### src/rtl/amber128_pkg.sv
// Shared types and constants for the amber128 front end: fetch bundle record,
// datapath width, slot count and the per-slot pairing flag lookup.
package amber128_pkg;

  localparam int C_XLEN      = 32;
  localparam int C_NUM_SLOTS = 5;
  localparam int C_BUNDLE_W  = 128;

  typedef struct packed {
    logic                  valid;
    logic [C_XLEN-1:0]     word_addr;
    logic [C_BUNDLE_W-1:0] bundle;
  } amber128_fetch_s;

  // Slot s carries two 12-bit halves when bundle bit 127-s is set.
  function automatic logic slot_two12(input logic [C_BUNDLE_W-1:0] bundle,
                                      input logic [2:0]            slot);
    return bundle[7'd127 - {4'd0, slot}];
  endfunction

endpackage

### src/rtl/amber128_slot_sequencer.sv
// Holds one 128-bit bundle and steps the decoder through its slots and
// 12-bit halves, handing over to the next bundle without a bubble.
module amber128_slot_sequencer
  import amber128_pkg::*;
#(
  parameter int NUM_SLOTS = C_NUM_SLOTS
) (
  input  logic            clk_i,
  input  logic            rst_ni,
  input  amber128_fetch_s fetch_i,
  output logic            fetch_ready_o,
  input  logic            flush_i,
  input  logic            issue_ready_i,
  output amber128_fetch_s issue_fetch_o,
  output logic [2:0]      slot_idx_o,
  output logic            sub12_o,
  output logic            last_o
);

  typedef enum logic [0:0] {
    ST_EMPTY = 1'b0,
    ST_ISSUE = 1'b1
  } state_e;

  localparam logic [2:0] LAST_SLOT = 3'(NUM_SLOTS - 1);

  state_e                state_r;
  logic [C_XLEN-1:0]     addr_r;
  logic [C_BUNDLE_W-1:0] bundle_r;
  logic [2:0]            slot_r;
  logic                  sub12_r;

  logic pair_s;
  logic accept_s;
  logic last_s;
  logic fetch_ready_s;

  // Handshake and end-of-bundle decode from the held state.
  always_comb begin
    pair_s   = slot_two12(bundle_r, slot_r);
    accept_s = (state_r == ST_ISSUE) & issue_ready_i;
    if (state_r == ST_ISSUE) begin
      last_s = (slot_r == LAST_SLOT) & (~pair_s | sub12_r);
    end else begin
      last_s = 1'b0;
    end
    fetch_ready_s = ~flush_i & ((state_r == ST_EMPTY) | (accept_s & last_s));
  end

  // Bundle holding FSM; flush beats both accept and load.
  always_ff @(posedge clk_i or negedge rst_ni) begin
    if (!rst_ni) begin
      state_r  <= ST_EMPTY;
      addr_r   <= '0;
      bundle_r <= '0;
      slot_r   <= 3'd0;
      sub12_r  <= 1'b0;
    end else if (flush_i) begin
      state_r  <= ST_EMPTY;
      addr_r   <= '0;
      bundle_r <= '0;
      slot_r   <= 3'd0;
      sub12_r  <= 1'b0;
    end else begin
      case (state_r)
        ST_EMPTY: begin
          if (fetch_i.valid) begin
            state_r  <= ST_ISSUE;
            addr_r   <= fetch_i.word_addr;
            bundle_r <= fetch_i.bundle;
            slot_r   <= 3'd0;
            sub12_r  <= 1'b0;
          end
        end
        ST_ISSUE: begin
          if (accept_s & last_s) begin
            slot_r  <= 3'd0;
            sub12_r <= 1'b0;
            if (fetch_i.valid) begin
              addr_r   <= fetch_i.word_addr;
              bundle_r <= fetch_i.bundle;
            end else begin
              state_r <= ST_EMPTY;
            end
          end else if (accept_s & pair_s & ~sub12_r) begin
            sub12_r <= 1'b1;
          end else if (accept_s) begin
            sub12_r <= 1'b0;
            slot_r  <= slot_r + 3'd1;
          end
        end
        default: begin
          state_r <= ST_EMPTY;
          slot_r  <= 3'd0;
          sub12_r <= 1'b0;
        end
      endcase
    end
  end

  assign issue_fetch_o = '{valid:     (state_r == ST_ISSUE),
                           word_addr: addr_r,
                           bundle:    bundle_r};
  assign slot_idx_o    = slot_r;
  assign sub12_o       = sub12_r;
  assign last_o        = last_s;
  assign fetch_ready_o = fetch_ready_s;

endmodule

### config.mk
export PLATFORM = ihp-sg13g2
export DESIGN_NAME = amber128_slot_sequencer
export DESIGN_NICKNAME = d
export VERILOG_FILES = /design/src/rtl/amber128_pkg.sv /design/src/rtl/amber128_slot_sequencer.sv
export SDC_FILE = /design/constraint.sdc
export NUM_CORES = 1
export LEC_CHECK = 0
export ABC_AREA = 1
export BUFFER_PORTS_ARGS = -buffer_cell sg13g2_buf_2
export CORE_ASPECT_RATIO = 0.9
export CORE_MARGIN = 30
export CORE_UTILIZATION = 25
export DETAILED_ROUTE_END_ITERATION = 7
export HOLD_SLACK_MARGIN = 0.08
export PLACE_DENSITY_LB_ADDON = 0.05
export REMOVE_ABC_BUFFERS = 1
export SLEW_MARGIN = 20
export SYNTH_ARGS = -nofsm -noshare
export SYNTH_HDL_FRONTEND = slang
export SYNTH_SLANG_ARGS = --single-unit
### constraint.sdc
create_clock -name clk_i -period 3.2 [get_ports clk_i]
set_input_delay 0.64 -clock clk_i [delete_from_list [all_inputs] [get_ports clk_i]]
set_output_delay 0.64 -clock clk_i [all_outputs]
set_load 0.005 [all_outputs]
==> results of run 1 <==
sequential cells by signal, summed over array words and instances, names as in the netlist:
register,flops
slot_idx_o,3
sub12_o,1
addr_r,32
bundle_r,128
state_r,1
power groups by stage:
| stage | combinational, mW | clock, mW | sequential, mW |
|---|---|---|---|
| final | 0.657 | 2.20 | 3.13 |
| after global routing | 0.741 | 2.35 | 3.14 |
| after CTS | 0.680 | 2.26 | 3.13 |
| after detailed placement | 0.680 | 0 | 3.15 |
| after global placement | 0.687 | 0 | 3.15 |
| after floorplan | 0.259 | 0 | 3.14 |
Yosys cell counts:
cell             number
sg13g2_buf_16         1
sg13g2_dfrbpq_1     165
sg13g2_inv_2          1
sg13g2_nor2_1         2
sg13g2_inv_4          1
sg13g2_buf_4          1
sg13g2_xnor2_1        1
sg13g2_a21o_1         1
sg13g2_inv_1          9
sg13g2_nand2_1      327
sg13g2_nand2b_1       2
sg13g2_a21oi_1        4
sg13g2_o21ai_1        4
sg13g2_buf_8         13
sg13g2_nor2_2         1
sg13g2_nor3_1         1
sg13g2_buf_1         43
sg13g2_nand2_2       12
sg13g2_nand3_1      168
sg13g2_nor2b_1      161
sg13g2_buf_2         16
sg13g2_and2_1         1
cells by family after synthesis:
| logic type | Yosys count |
|---|---|
| flip-flops | 165 |
| buffers and inverters | 85 |
| XOR/XNOR | 1 |
| AO/OA/AOI/OAI | 9 |
| AND/OR/NAND/NOR | 675 |
critical path, stage by stage, from the launching register on:
cell	delay, ps
sg13g2_dfrbpq_1	200
sg13g2_buf_1	180
sg13g2_nand2b_1	90
sg13g2_nand2_1	50
sg13g2_nand3_1	90
sg13g2_nand2_2	50
sg13g2_nand3_1	130
sg13g2_a21oi_1	160
sg13g2_buf_2	120
path summary, 6_finish.rpt:
| check | startpoint | endpoint | depth (start not counted) |
|---|---|---|---|
| worst max-delay path | slot_idx_o[2] | fetch_ready_o | 8 |
| worst min register to register | bundle_r[16] | bundle_r[16] | 2 |
| min in group asynchronous | rst_ni | bundle_r[83] | 2 |
| worst max register to register | slot_idx_o[2] | addr_r[26] | 14 |
| max in group asynchronous | rst_ni | bundle_r[16] | 4 |
| worst min-delay path | bundle_r[16] | bundle_r[16] | 2 |
cell type report:
cell class	instances	area share
timing repair buffer	466	0.206
multi-input combinational	685	0.293
clock buffer	49	0.0779
sequential	165	0.418
inverter	11	0.00348
clock inverter	5	0.00141
metrics by stage:
step | setup WS (ps) | power (mW) | TNS (ps) | cells | util
floorplan | -2730 | 3.40 | -437120 | 861 | -
global placement | 932 | 3.84 | 0 | 1327 | 0.308
detailed placement | 908 | 3.83 | 0 | 1327 | 0.308
CTS | 1050 | 6.07 | 0 | 1381 | 0.335
global route | 901 | 6.24 | 0 | 1381 | 0.335
finish | 1100 | 5.99 | 0 | 1381 | 0.335
per-layer routing:
layer / vias up / wire length [µm] / part of all wire
Metal1: 3994 / - / -
Metal2: 3269 / 24500 / 0.52
Metal3: 33 / 21900 / 0.47
Metal5: - / 0 / 0
Metal4: 0 / 264 / 0.0057
==> results.sh, run 1 <==
export IMPL_run_status="complete, but fails checks"
export IMPL_failed_checks="fanout limit"
export IMPL_setup_worst_path_class="reg2out"
export IMPL_vias=7296
export IMPL_hpwl_after_dpl_um=38600
export IMPL_clock_edge_transition_at_the_registers_on_the_reported_setup_and_hold_paths_ps=30
export IMPL_mostFrequentLayoutCell="sg13g2_buf_2"
export IMPL_clock_sinks=165
export IMPL_ys_ff_latch=165
export IMPL_comb_power_share=0.110
export IMPL_post_synth_xor_area_fraction=0.000993
export IMPL_crit_path_start_kind="flip-flop"
export IMPL_synth_simple_gate_area_frac=0.380
export IMPL_cell_area_synth_mm2=0.0146
export IMPL_gp_congestion=0.565
export IMPL_area_sequential_mm2=0.00808
export IMPL_cts_path_max_buffers=3
export IMPL_sequentialPowerShare=0.523
export IMPL_time_the_final_worst_path_needs_with_i_o_delays_and_setup_ps=2100
export IMPL_design_portCount=332
export IMPL_timing_max_transition_violations_final=0
export IMPL_synth_area_mux_share=0
export IMPL_fanout_violations=1
export IMPL_clock_skew_ps=7.12
export IMPL_fillerInstances=3938
export IMPL_relSlewSlack=0.893
export IMPL_postSynthCellCount=935
export IMPL_grt_ovfl_total=0
export IMPL_antenna_left=0
export IMPL_power_density_cell_area_mw_per_mm2=310
export IMPL_finalSetupViolations=0
export IMPL_most_common_layout_cells="332 x sg13g2_buf_2, 327 x sg13g2_nand2_1, 168 x sg13g2_nand3_1, 165 x sg13g2_dfrbpq_1, 161 x sg13g2_nor2b_1"
export IMPL_top_cell_type_by_total_area_after_synthesis="sg13g2_dfrbpq_1"
export IMPL_yosysUniqueCellTypes=22
export IMPL_viasPerCell=5.28
export IMPL_crit_required_ps=2560
export IMPL_synth_yosys_seq_area_share=0.553
export IMPL_yosys_top_cells_area="sg13g2_dfrbpq_1 55%, sg13g2_nand2_1 16%, sg13g2_nand3_1 10%"
export IMPL_post_cts_repair_setup_buffers=0
export IMPL_crit_fanout=7
export IMPL_grtUsagemetal4=0
export IMPL_timing_hold_ws_ps=282
export IMPL_leakage_dissipation_nw=2490
export IMPL_hold_violations=0
export IMPL_drtPass1Iterations=4
export IMPL_io_buffer_count=331
export IMPL_fp_dieArea_mm2=0.0912
export IMPL_antennaDiodeCount=0
export IMPL_netlist_area_leader_share=0.553
export IMPL_die_height_um=289
export IMPL_timing_worst_slew_pin_value_ps=269
export IMPL_synthesis_area_per_instance_um2=15.6
export IMPL_cell_internal_pwr_mw=4.84
export IMPL_die_x_um=315
export IMPL_detail_route_wirelength_um=46700
export IMPL_r2r_slack_ps=1170
export IMPL_net_switching_power_mw=1.14
export IMPL_grt_busiest_layer="Metal2"
export IMPL_timing_critical_path_arrival_ps=1460
export IMPL_antenna_found_initial=0
export IMPL_postLayoutCellArea_mm2=0.0193
export IMPL_grt_first_pass_wirelength_um=65700
export IMPL_taps=0
export IMPL_layout_drive_gt1_share=0.287
export IMPL_synth_comb_area_leader="simple AND/OR/NAND/NOR gates"
export IMPL_ys_warn_count=1
export IMPL_multi_input_area_mm2=0.00565
export IMPL_cts_hold_buffers_added=0
export IMPL_first_global_vias=8292
export IMPL_area_delta_synth_final_pct=32.1
export IMPL_std_cell_rows=60
export IMPL_min_delay_path_class="reg2reg"
export IMPL_route_detailed_drc=0
export IMPL_grt_usage=0.0658
export IMPL_first_iter_violations=274
export IMPL_max_clock_freq_mhz=476
export IMPL_nets=1543
export IMPL_vdd_ir_drop_worst_mv=4.24
export IMPL_power_switching_fraction=0.191
export IMPL_cap_violations=0
export IMPL_clockPowerShare=0.368
export IMPL_place_area_mm2=0.0178
export IMPL_area_inside_the_core_boundary_mm2=0.0577
export IMPL_initial_core_util=0.253
export IMPL_clock_tree_root_cell="sg13g2_buf_8"
export IMPL_final_period_utilization=0.656
export IMPL_timing_critical_path_to_type="output port"
export IMPL_cts_inserted_buffers=49
export IMPL_cts_htree_levels=5
export IMPL_pin_count_of_the_biggest_net_entering_global_routing=17
export IMPL_grt_metal2_usage=0.155
export IMPL_drt_wirelength_per_cell_um=33.8
export IMPL_metal3_usage=0.112
export IMPL_synth_compound_area_share=0.00583
export IMPL_tritoncts="done"
export IMPL_cts_repair_resized=0
export IMPL_rsz_0062_raised_after_global_routing="no"
export IMPL_clock_latency_ps=370
No activity file was read; power rests on OpenSTA's default activity.
==> run 2, diff against run 1 <==
Clock period 3.2 ns to 1.8 ns, I/O delays scaled along.
==> run 2 against run 1 <==
The run still ends with fanout limit unresolved. Design area up 1.7%. Largest cell class unchanged. Critical path depth up 1. Clock skew down 3.0 ps. Critical path type unchanged. Utilization up 0.58 points. Non-clock buffer count up 27. Largest power group unchanged.
==> results.sh, run 2 (synthesis gave the netlist of run 1 again) <==
export IMPL_run_status="complete, but fails checks"
export IMPL_failed_checks="fanout limit"
export IMPL_rsz_0062_raised_after_global_routing="no"
export IMPL_tns_ps=0
export IMPL_timing_critical_path_arrival_ps=1300
export IMPL_viasPerCell=5.21
export IMPL_net_switching_power_mw=2.03
export IMPL_clock_latency_ps=370
export IMPL_io_buffer_count=331
export IMPL_largest_register="bundle_r"
export IMPL_critPathSlowestCell="sg13g2_dfrbpq_2"
export IMPL_cts_path_max_buffers=3
export IMPL_cap_violations=0
export IMPL_drtPass1Iterations=4
export IMPL_clock_sinks=165
export IMPL_clock_skew_ps=4.08
export IMPL_cell_internal_pwr_mw=8.64
export IMPL_timing_worst_slew_pin_value_ps=256
export IMPL_rr_startpoint="slot_idx_o[2]"
export IMPL_antenna_left=0
export IMPL_timing_critical_path_to_type="output port"
export IMPL_fanout_violations=1
export IMPL_area_delta_synth_final_pct=34.4
export IMPL_min_delay_path_class="in2reg"
export IMPL_power_switching_fraction=0.190
export IMPL_grt_usage=0.0657
export IMPL_design_portCount=332
export IMPL_hold_path_end="bundle_r[78]"
export IMPL_tritoncts="done"
export IMPL_gp_congestion=0.563
export IMPL_reg2reg_depth=12
export IMPL_crit_fanout=7
export IMPL_route_detailed_drc=0
export IMPL_path_cells="nor2_2 -> nor2b_1 -> nand2_1 -> nand3_1 -> nand2_2 -> nand3_1 -> buf_1 -> a21oi_1 -> buf_2"
export IMPL_timing_max_transition_violations_final=0
export IMPL_leakage_dissipation_nw=2470
export IMPL_area_inside_the_core_boundary_mm2=0.0577
export IMPL_comb_power_share=0.113
export IMPL_finish_utilization=0.341
export IMPL_relSlewSlack=0.898
export IMPL_rr_endpoint="addr_r[2]"
export IMPL_drt_wirelength_per_cell_um=32.9
export IMPL_most_common_layout_cells="359 x sg13g2_buf_2, 327 x sg13g2_nand2_1, 168 x sg13g2_nand3_1, 163 x sg13g2_dfrbpq_1, 161 x sg13g2_nor2b_1"
export IMPL_worst_hold_path_num_cells=4
export IMPL_cts_inserted_buffers=49
export IMPL_sequentialPowerShare=0.522
export IMPL_antennaDiodeCount=0
export IMPL_power_density_cell_area_mw_per_mm2=543
export IMPL_max_stage_delay_ps=220
export IMPL_hold_violations=0
export IMPL_vias=7336
export IMPL_placedCellCount=1352
export IMPL_area_sequential_mm2=0.00809
export IMPL_initial_core_util=0.253
export IMPL_mostFrequentLayoutCell="sg13g2_buf_2"
export IMPL_time_the_final_worst_path_needs_with_i_o_delays_and_setup_ps=1660
export IMPL_clock_edge_transition_at_the_registers_on_the_reported_setup_and_hold_paths_ps=30
export IMPL_r2r_slack_ps=200
export IMPL_pin_count_of_the_biggest_net_entering_global_routing=17
export IMPL_finalSetupViolations=0
export IMPL_final_period_utilization=0.920
export IMPL_grt_ovfl_total=0
export IMPL_first_iter_violations=241
export IMPL_first_global_vias=8309
export IMPL_crit_required_ps=1440
export IMPL_layout_drive_gt1_share=0.308
export IMPL_max_clock_freq_mhz=604
export IMPL_finalWorstSetupSlack_ps=144
export IMPL_taps=0
export IMPL_fillerInstances=3948
export IMPL_setup_worst_path_class="reg2out"
export IMPL_crit_path_start_kind="flip-flop"
export IMPL_largest_register_ffs=128
export IMPL_grt_first_pass_wirelength_um=65700
export IMPL_nets=1570
export IMPL_most_frequent_cell_on_critical_path="sg13g2_nand3_1"
export IMPL_die_height_um=289
export IMPL_hpwl_after_dpl_um=39000
export IMPL_multi_input_area_mm2=0.00566
export IMPL_std_cell_rows=60
export IMPL_timing_hold_ws_ps=225
export IMPL_holdCritStartpoint="fetch_i[78]"
export IMPL_fp_dieArea_mm2=0.0912
export IMPL_die_x_um=315
export IMPL_clock_tree_root_cell="sg13g2_buf_8"
export IMPL_preCtsSetupSlack_ps=7.02
export IMPL_vdd_ir_drop_worst_mv=9.93
export IMPL_detail_route_wirelength_um=46300
export IMPL_clockPowerShare=0.366
export IMPL_antenna_found_initial=0
export IMPL_final_cell_count_no_fill=1408
export IMPL_cts_htree_levels=5
run 2: how the worst max path moves through the flow:
stage | start | endpoint | slack, ps
after CTS | slot_idx_o[2] | fetch_ready_o | 8
after detailed placement | flush_i | bundle_r[115] | 7
final | slot_idx_o[2] | fetch_ready_o | 140
after global routing | slot_idx_o[2] | fetch_ready_o | 20
after global placement | flush_i | bundle_r[70] | 60
after floorplan | fetch_i[160] | addr_r[0] | -3850
run 2: area by class of cell:
type	count	area share
flip-flops and latches	165	0.412
inverters	11	0.00342
multi-input cells	685	0.288
repair buffers	493	0.219
clock buffers	49	0.0765
clock inverters	5	0.00139
run 2: power groups by stage:
stage	sequential, mW	combinational, mW	clock (mW)
after floorplan	5.59	0.461	0
after global placement	5.61	1.25	0
after detailed placement	5.61	1.24	0
after CTS	5.58	1.24	3.98
after global routing	5.60	1.35	4.15
final	5.57	1.20	3.90
run 2: metrics by stage:
step | power, mW | cell area, µm²
after floorplan | 6.05 | 13800
after global placement | 6.86 | 18100
after detailed placement | 6.85 | 18100
after CTS | 10.8 | 19600
after global routing | 11.1 | 19700
final | 10.7 | 19700
run 2: worst max-delay path, delay by kind of cell, from the launching register on:
| family | cells | cell delay, ps |
|---|---|---|
| DFF | 1 | 220 |
| buffers and inverters | 2 | 230 |
| AOI/OAI and AO/OA | 1 | 70 |
| and+or+nand+nor | 6 | 410 |
run 2: repair_timing:
| item | 4_1_cts | 5_1_grt |
|---|---|---|
| endpoints found under the hold margin | 0 | 0 |
| endpoints found under the setup margin | 0 | 36 |
| setup buffers | 0 | 2 |
| hold buffers | 0 | 0 |
| resized for setup | 0 | 3 |
run 2: metal layers:
metal,share of wire,up-vias,global-route usage,routed length (µm)
Metal5,0,-,0,0
Metal3,0.46,19,0.112,21400
Metal1,-,4039,-,-
Metal2,0.53,3278,0.155,24700
Metal4,0.0030,0,0,139
==> run 3, diff against run 2 <==
Settings changed: ABC_AREA 1 to 0.
==> run 3 against run 2 <==
The flow still finishes with violations (fanout limit). Sequential power fell by 3.6%. Routed wire length rose by 1.8%. Setup slack improved by 45 ps. Final cell count fell by 11%. Utilization rose by 0.46 points.
==> results.sh, run 3 <==
export IMPL_crit_fanout=8
export IMPL_reg2reg_depth=9
export IMPL_area_delta_synth_final_pct=36.2
export IMPL_synthMostInstantiatedCell="sg13g2_o21ai_1"
export IMPL_timing_max_transition_violations_final=0
export IMPL_cts_inserted_buffers=49
export IMPL_antennaDiodeCount=0
export IMPL_relSlewSlack=0.898
export IMPL_most_common_layout_cells="359 x sg13g2_buf_2, 310 x sg13g2_o21ai_1, 165 x sg13g2_dfrbpq_1, 163 x sg13g2_nand2_1, 124 x sg13g2_buf_1"
export IMPL_min_delay_path_class="in2reg"
export IMPL_std_cell_rows=58
export IMPL_vdd_ir_drop_worst_mv=3.83
export IMPL_final_period_utilization=0.895
export IMPL_yosys_top_cells_area="sg13g2_dfrbpq_1 59%, sg13g2_o21ai_1 21%, sg13g2_nand2_1 8.6%"
export IMPL_synth_yosys_seq_area_share=0.591
export IMPL_pin_count_of_the_biggest_net_entering_global_routing=17
export IMPL_finalSetupViolations=0
export IMPL_taps=0
export IMPL_synth_top_cells_by_count="310 x sg13g2_o21ai_1, 165 x sg13g2_dfrbpq_1, 163 x sg13g2_nand2_1, 37 x sg13g2_buf_1"
export IMPL_fanout_violations=1
export IMPL_nets=1410
export IMPL_drt_wirelength_per_cell_um=37.8
export IMPL_rsz_0062_raised_after_global_routing="no"
export IMPL_hpwl_after_dpl_um=38900
export IMPL_crit_required_ps=1440
export IMPL_ys_dominant_reg_cell="sg13g2_dfrbpq_1"
export IMPL_yosysUniqueCellTypes=27
export IMPL_critPathSlowestCell="sg13g2_dfrbpq_1"
export IMPL_max_stage_delay_ps=250
export IMPL_first_iter_violations=215
export IMPL_place_area_mm2=0.0171
export IMPL_timing_worst_slew_pin_value_ps=256
export IMPL_path_cells="nor2_2 -> nand4_1 -> buf_1 -> a21oi_2 -> buf_2"
export IMPL_area_inside_the_core_boundary_mm2=0.0540
export IMPL_clock_skew_ps=12.1
export IMPL_timing_critical_path_arrival_ps=1250
export IMPL_largest_register="bundle_r"
export IMPL_holdCritStartpoint="fetch_i[125]"
export IMPL_leakage_dissipation_nw=2300
export IMPL_fp_dieArea_mm2=0.0864
export IMPL_io_buffer_count=331
export IMPL_gp_congestion=0.584
export IMPL_cts_path_max_buffers=3
export IMPL_cell_area_synth_mm2=0.0137
export IMPL_mostFrequentLayoutCell="sg13g2_buf_2"
export IMPL_p_total_mw=10.2
export IMPL_detail_route_wirelength_um=47100
export IMPL_cts_hold_buffers_added=0
export IMPL_die_height_um=282
export IMPL_fillerInstances=3655
export IMPL_timing_hold_ws_ps=150
export IMPL_cap_violations=0
export IMPL_worst_hold_path_num_cells=3
export IMPL_rr_startpoint="slot_idx_o[0]"
export IMPL_netlist_area_leader_share=0.591
export IMPL_crit_path_start_kind="flip-flop"
export IMPL_hold_violations=0
export IMPL_clock_sinks=165
export IMPL_final_cell_count_no_fill=1248
export IMPL_first_global_vias=7982
export IMPL_antenna_left=0
export IMPL_layout_drive_gt1_share=0.339
export IMPL_vias=7057
export IMPL_time_the_final_worst_path_needs_with_i_o_delays_and_setup_ps=1610
export IMPL_antenna_found_initial=0
export IMPL_die_x_um=307
export IMPL_cts_htree_levels=5
export IMPL_initial_core_util=0.253
export IMPL_power_density_cell_area_mw_per_mm2=546
export IMPL_timing_critical_path_to_type="output port"
export IMPL_postLayoutCellArea_mm2=0.0186
export IMPL_clock_latency_ps=380
export IMPL_placedCellCount=1193
export IMPL_design_portCount=332
export IMPL_ys_warn_count=1
export IMPL_ys_ff_latch=165
export IMPL_tritoncts="done"
export IMPL_tns_ps=0
export IMPL_grt_usage=0.0695
export IMPL_clock_tree_root_cell="sg13g2_buf_8"
export IMPL_drtPass1Iterations=4
export IMPL_finalWorstSetupSlack_ps=189
export IMPL_synthesis_area_per_instance_um2=17.6
export IMPL_clock_edge_transition_at_the_registers_on_the_reported_setup_and_hold_paths_ps=30
export IMPL_preCtsSetupSlack_ps=207
export IMPL_grt_ovfl_total=0
export IMPL_route_detailed_drc=0
export IMPL_r2r_slack_ps=320
export IMPL_failed_checks="fanout limit"
export IMPL_max_clock_freq_mhz=621
export IMPL_postSynthCellCount=779
export IMPL_viasPerCell=5.65
export IMPL_setup_worst_path_class="reg2out"
export IMPL_rr_endpoint="bundle_r[73]"
export IMPL_top_cell_type_by_total_area_after_synthesis="sg13g2_dfrbpq_1"
export IMPL_grt_first_pass_wirelength_um=65800
export IMPL_run_status="complete, but fails checks"
export IMPL_hold_path_end="bundle_r[125]"
export IMPL_finish_utilization=0.345
export IMPL_largest_register_ffs=128
==> run 3: changes by cell type in the layout (fill, tap and decap cells not counted), sizes merged, moves of 9 or more <==
cell,change
a22oi,+15
and2,+12
nand3,-168
nand2,-176
o21ai,+306
nor2b,-157
inv,-9
==> run 3: metal layers <==
metal	vias up	wire length, µm	track usage	part of all wire
Metal1	3746	-	-	-
Metal5	-	0	0	0
Metal2	3294	23800	0.155	0.51
Metal4	0	111	0	0.0024
Metal3	17	23200	0.125	0.49
==> run 3: how the worst max path moves through the flow <==
| stage | start | depth (start not counted) | slack (ps) | end |
|---|---|---|---|---|
| after floorplan | flush_i | 3 | -1940 | addr_r[0] |
| after global placement | flush_i | 8 | 240 | bundle_r[46] |
| after detailed placement | flush_i | 8 | 210 | bundle_r[96] |
| after CTS | slot_idx_o[0] | 5 | 7 | fetch_ready_o |
| after global routing | slot_idx_o[0] | 5 | 10 | fetch_ready_o |
| final | slot_idx_o[0] | 5 | 190 | fetch_ready_o |
==> run 3: cells by family (layout without fill, tap and decap cells) <==
family                 Yosys count  count (layout)  synth area share
buffers and inverters           80             549            0.0683
and+or+nand+nor                200             200             0.114
AOI/OAI and AO/OA              330             330             0.222
DFF                            165             165             0.591
muxes                            4               4           0.00530
==> run 3: cell type report <==
class                           instances  area (µm²)  area share
Sequential cell                       165        8080       0.434
Clock buffer                           49        1500      0.0807
Clock inverter                          5        27.2     0.00146
Multi-Input combinational cell        534        4670       0.251
Timing Repair Buffer                  493        4340       0.233
Inverter                                2        10.9    0.000584
==> run 3: where the power goes <==
group          total [mW]  internal (mW)  switching, mW
Sequential           5.37           5.27         0.0988
Clock                3.94           2.65           1.29
Combinational       0.870          0.381          0.489
==> run 3: repair_timing <==
action / in CTS / in global routing
setup buffers: 0 / 1
setup endpoints to repair: 1 / 1
gates resized for setup: 0 / 1
pin swaps: 1 / 1
==> run 3: worst max-delay path, delay by kind of cell, from the launching register on <==
family	cells	cell delay, ps
buf+inv	2	250
compound gates	1	100
flops	1	250
simple gates	2	270
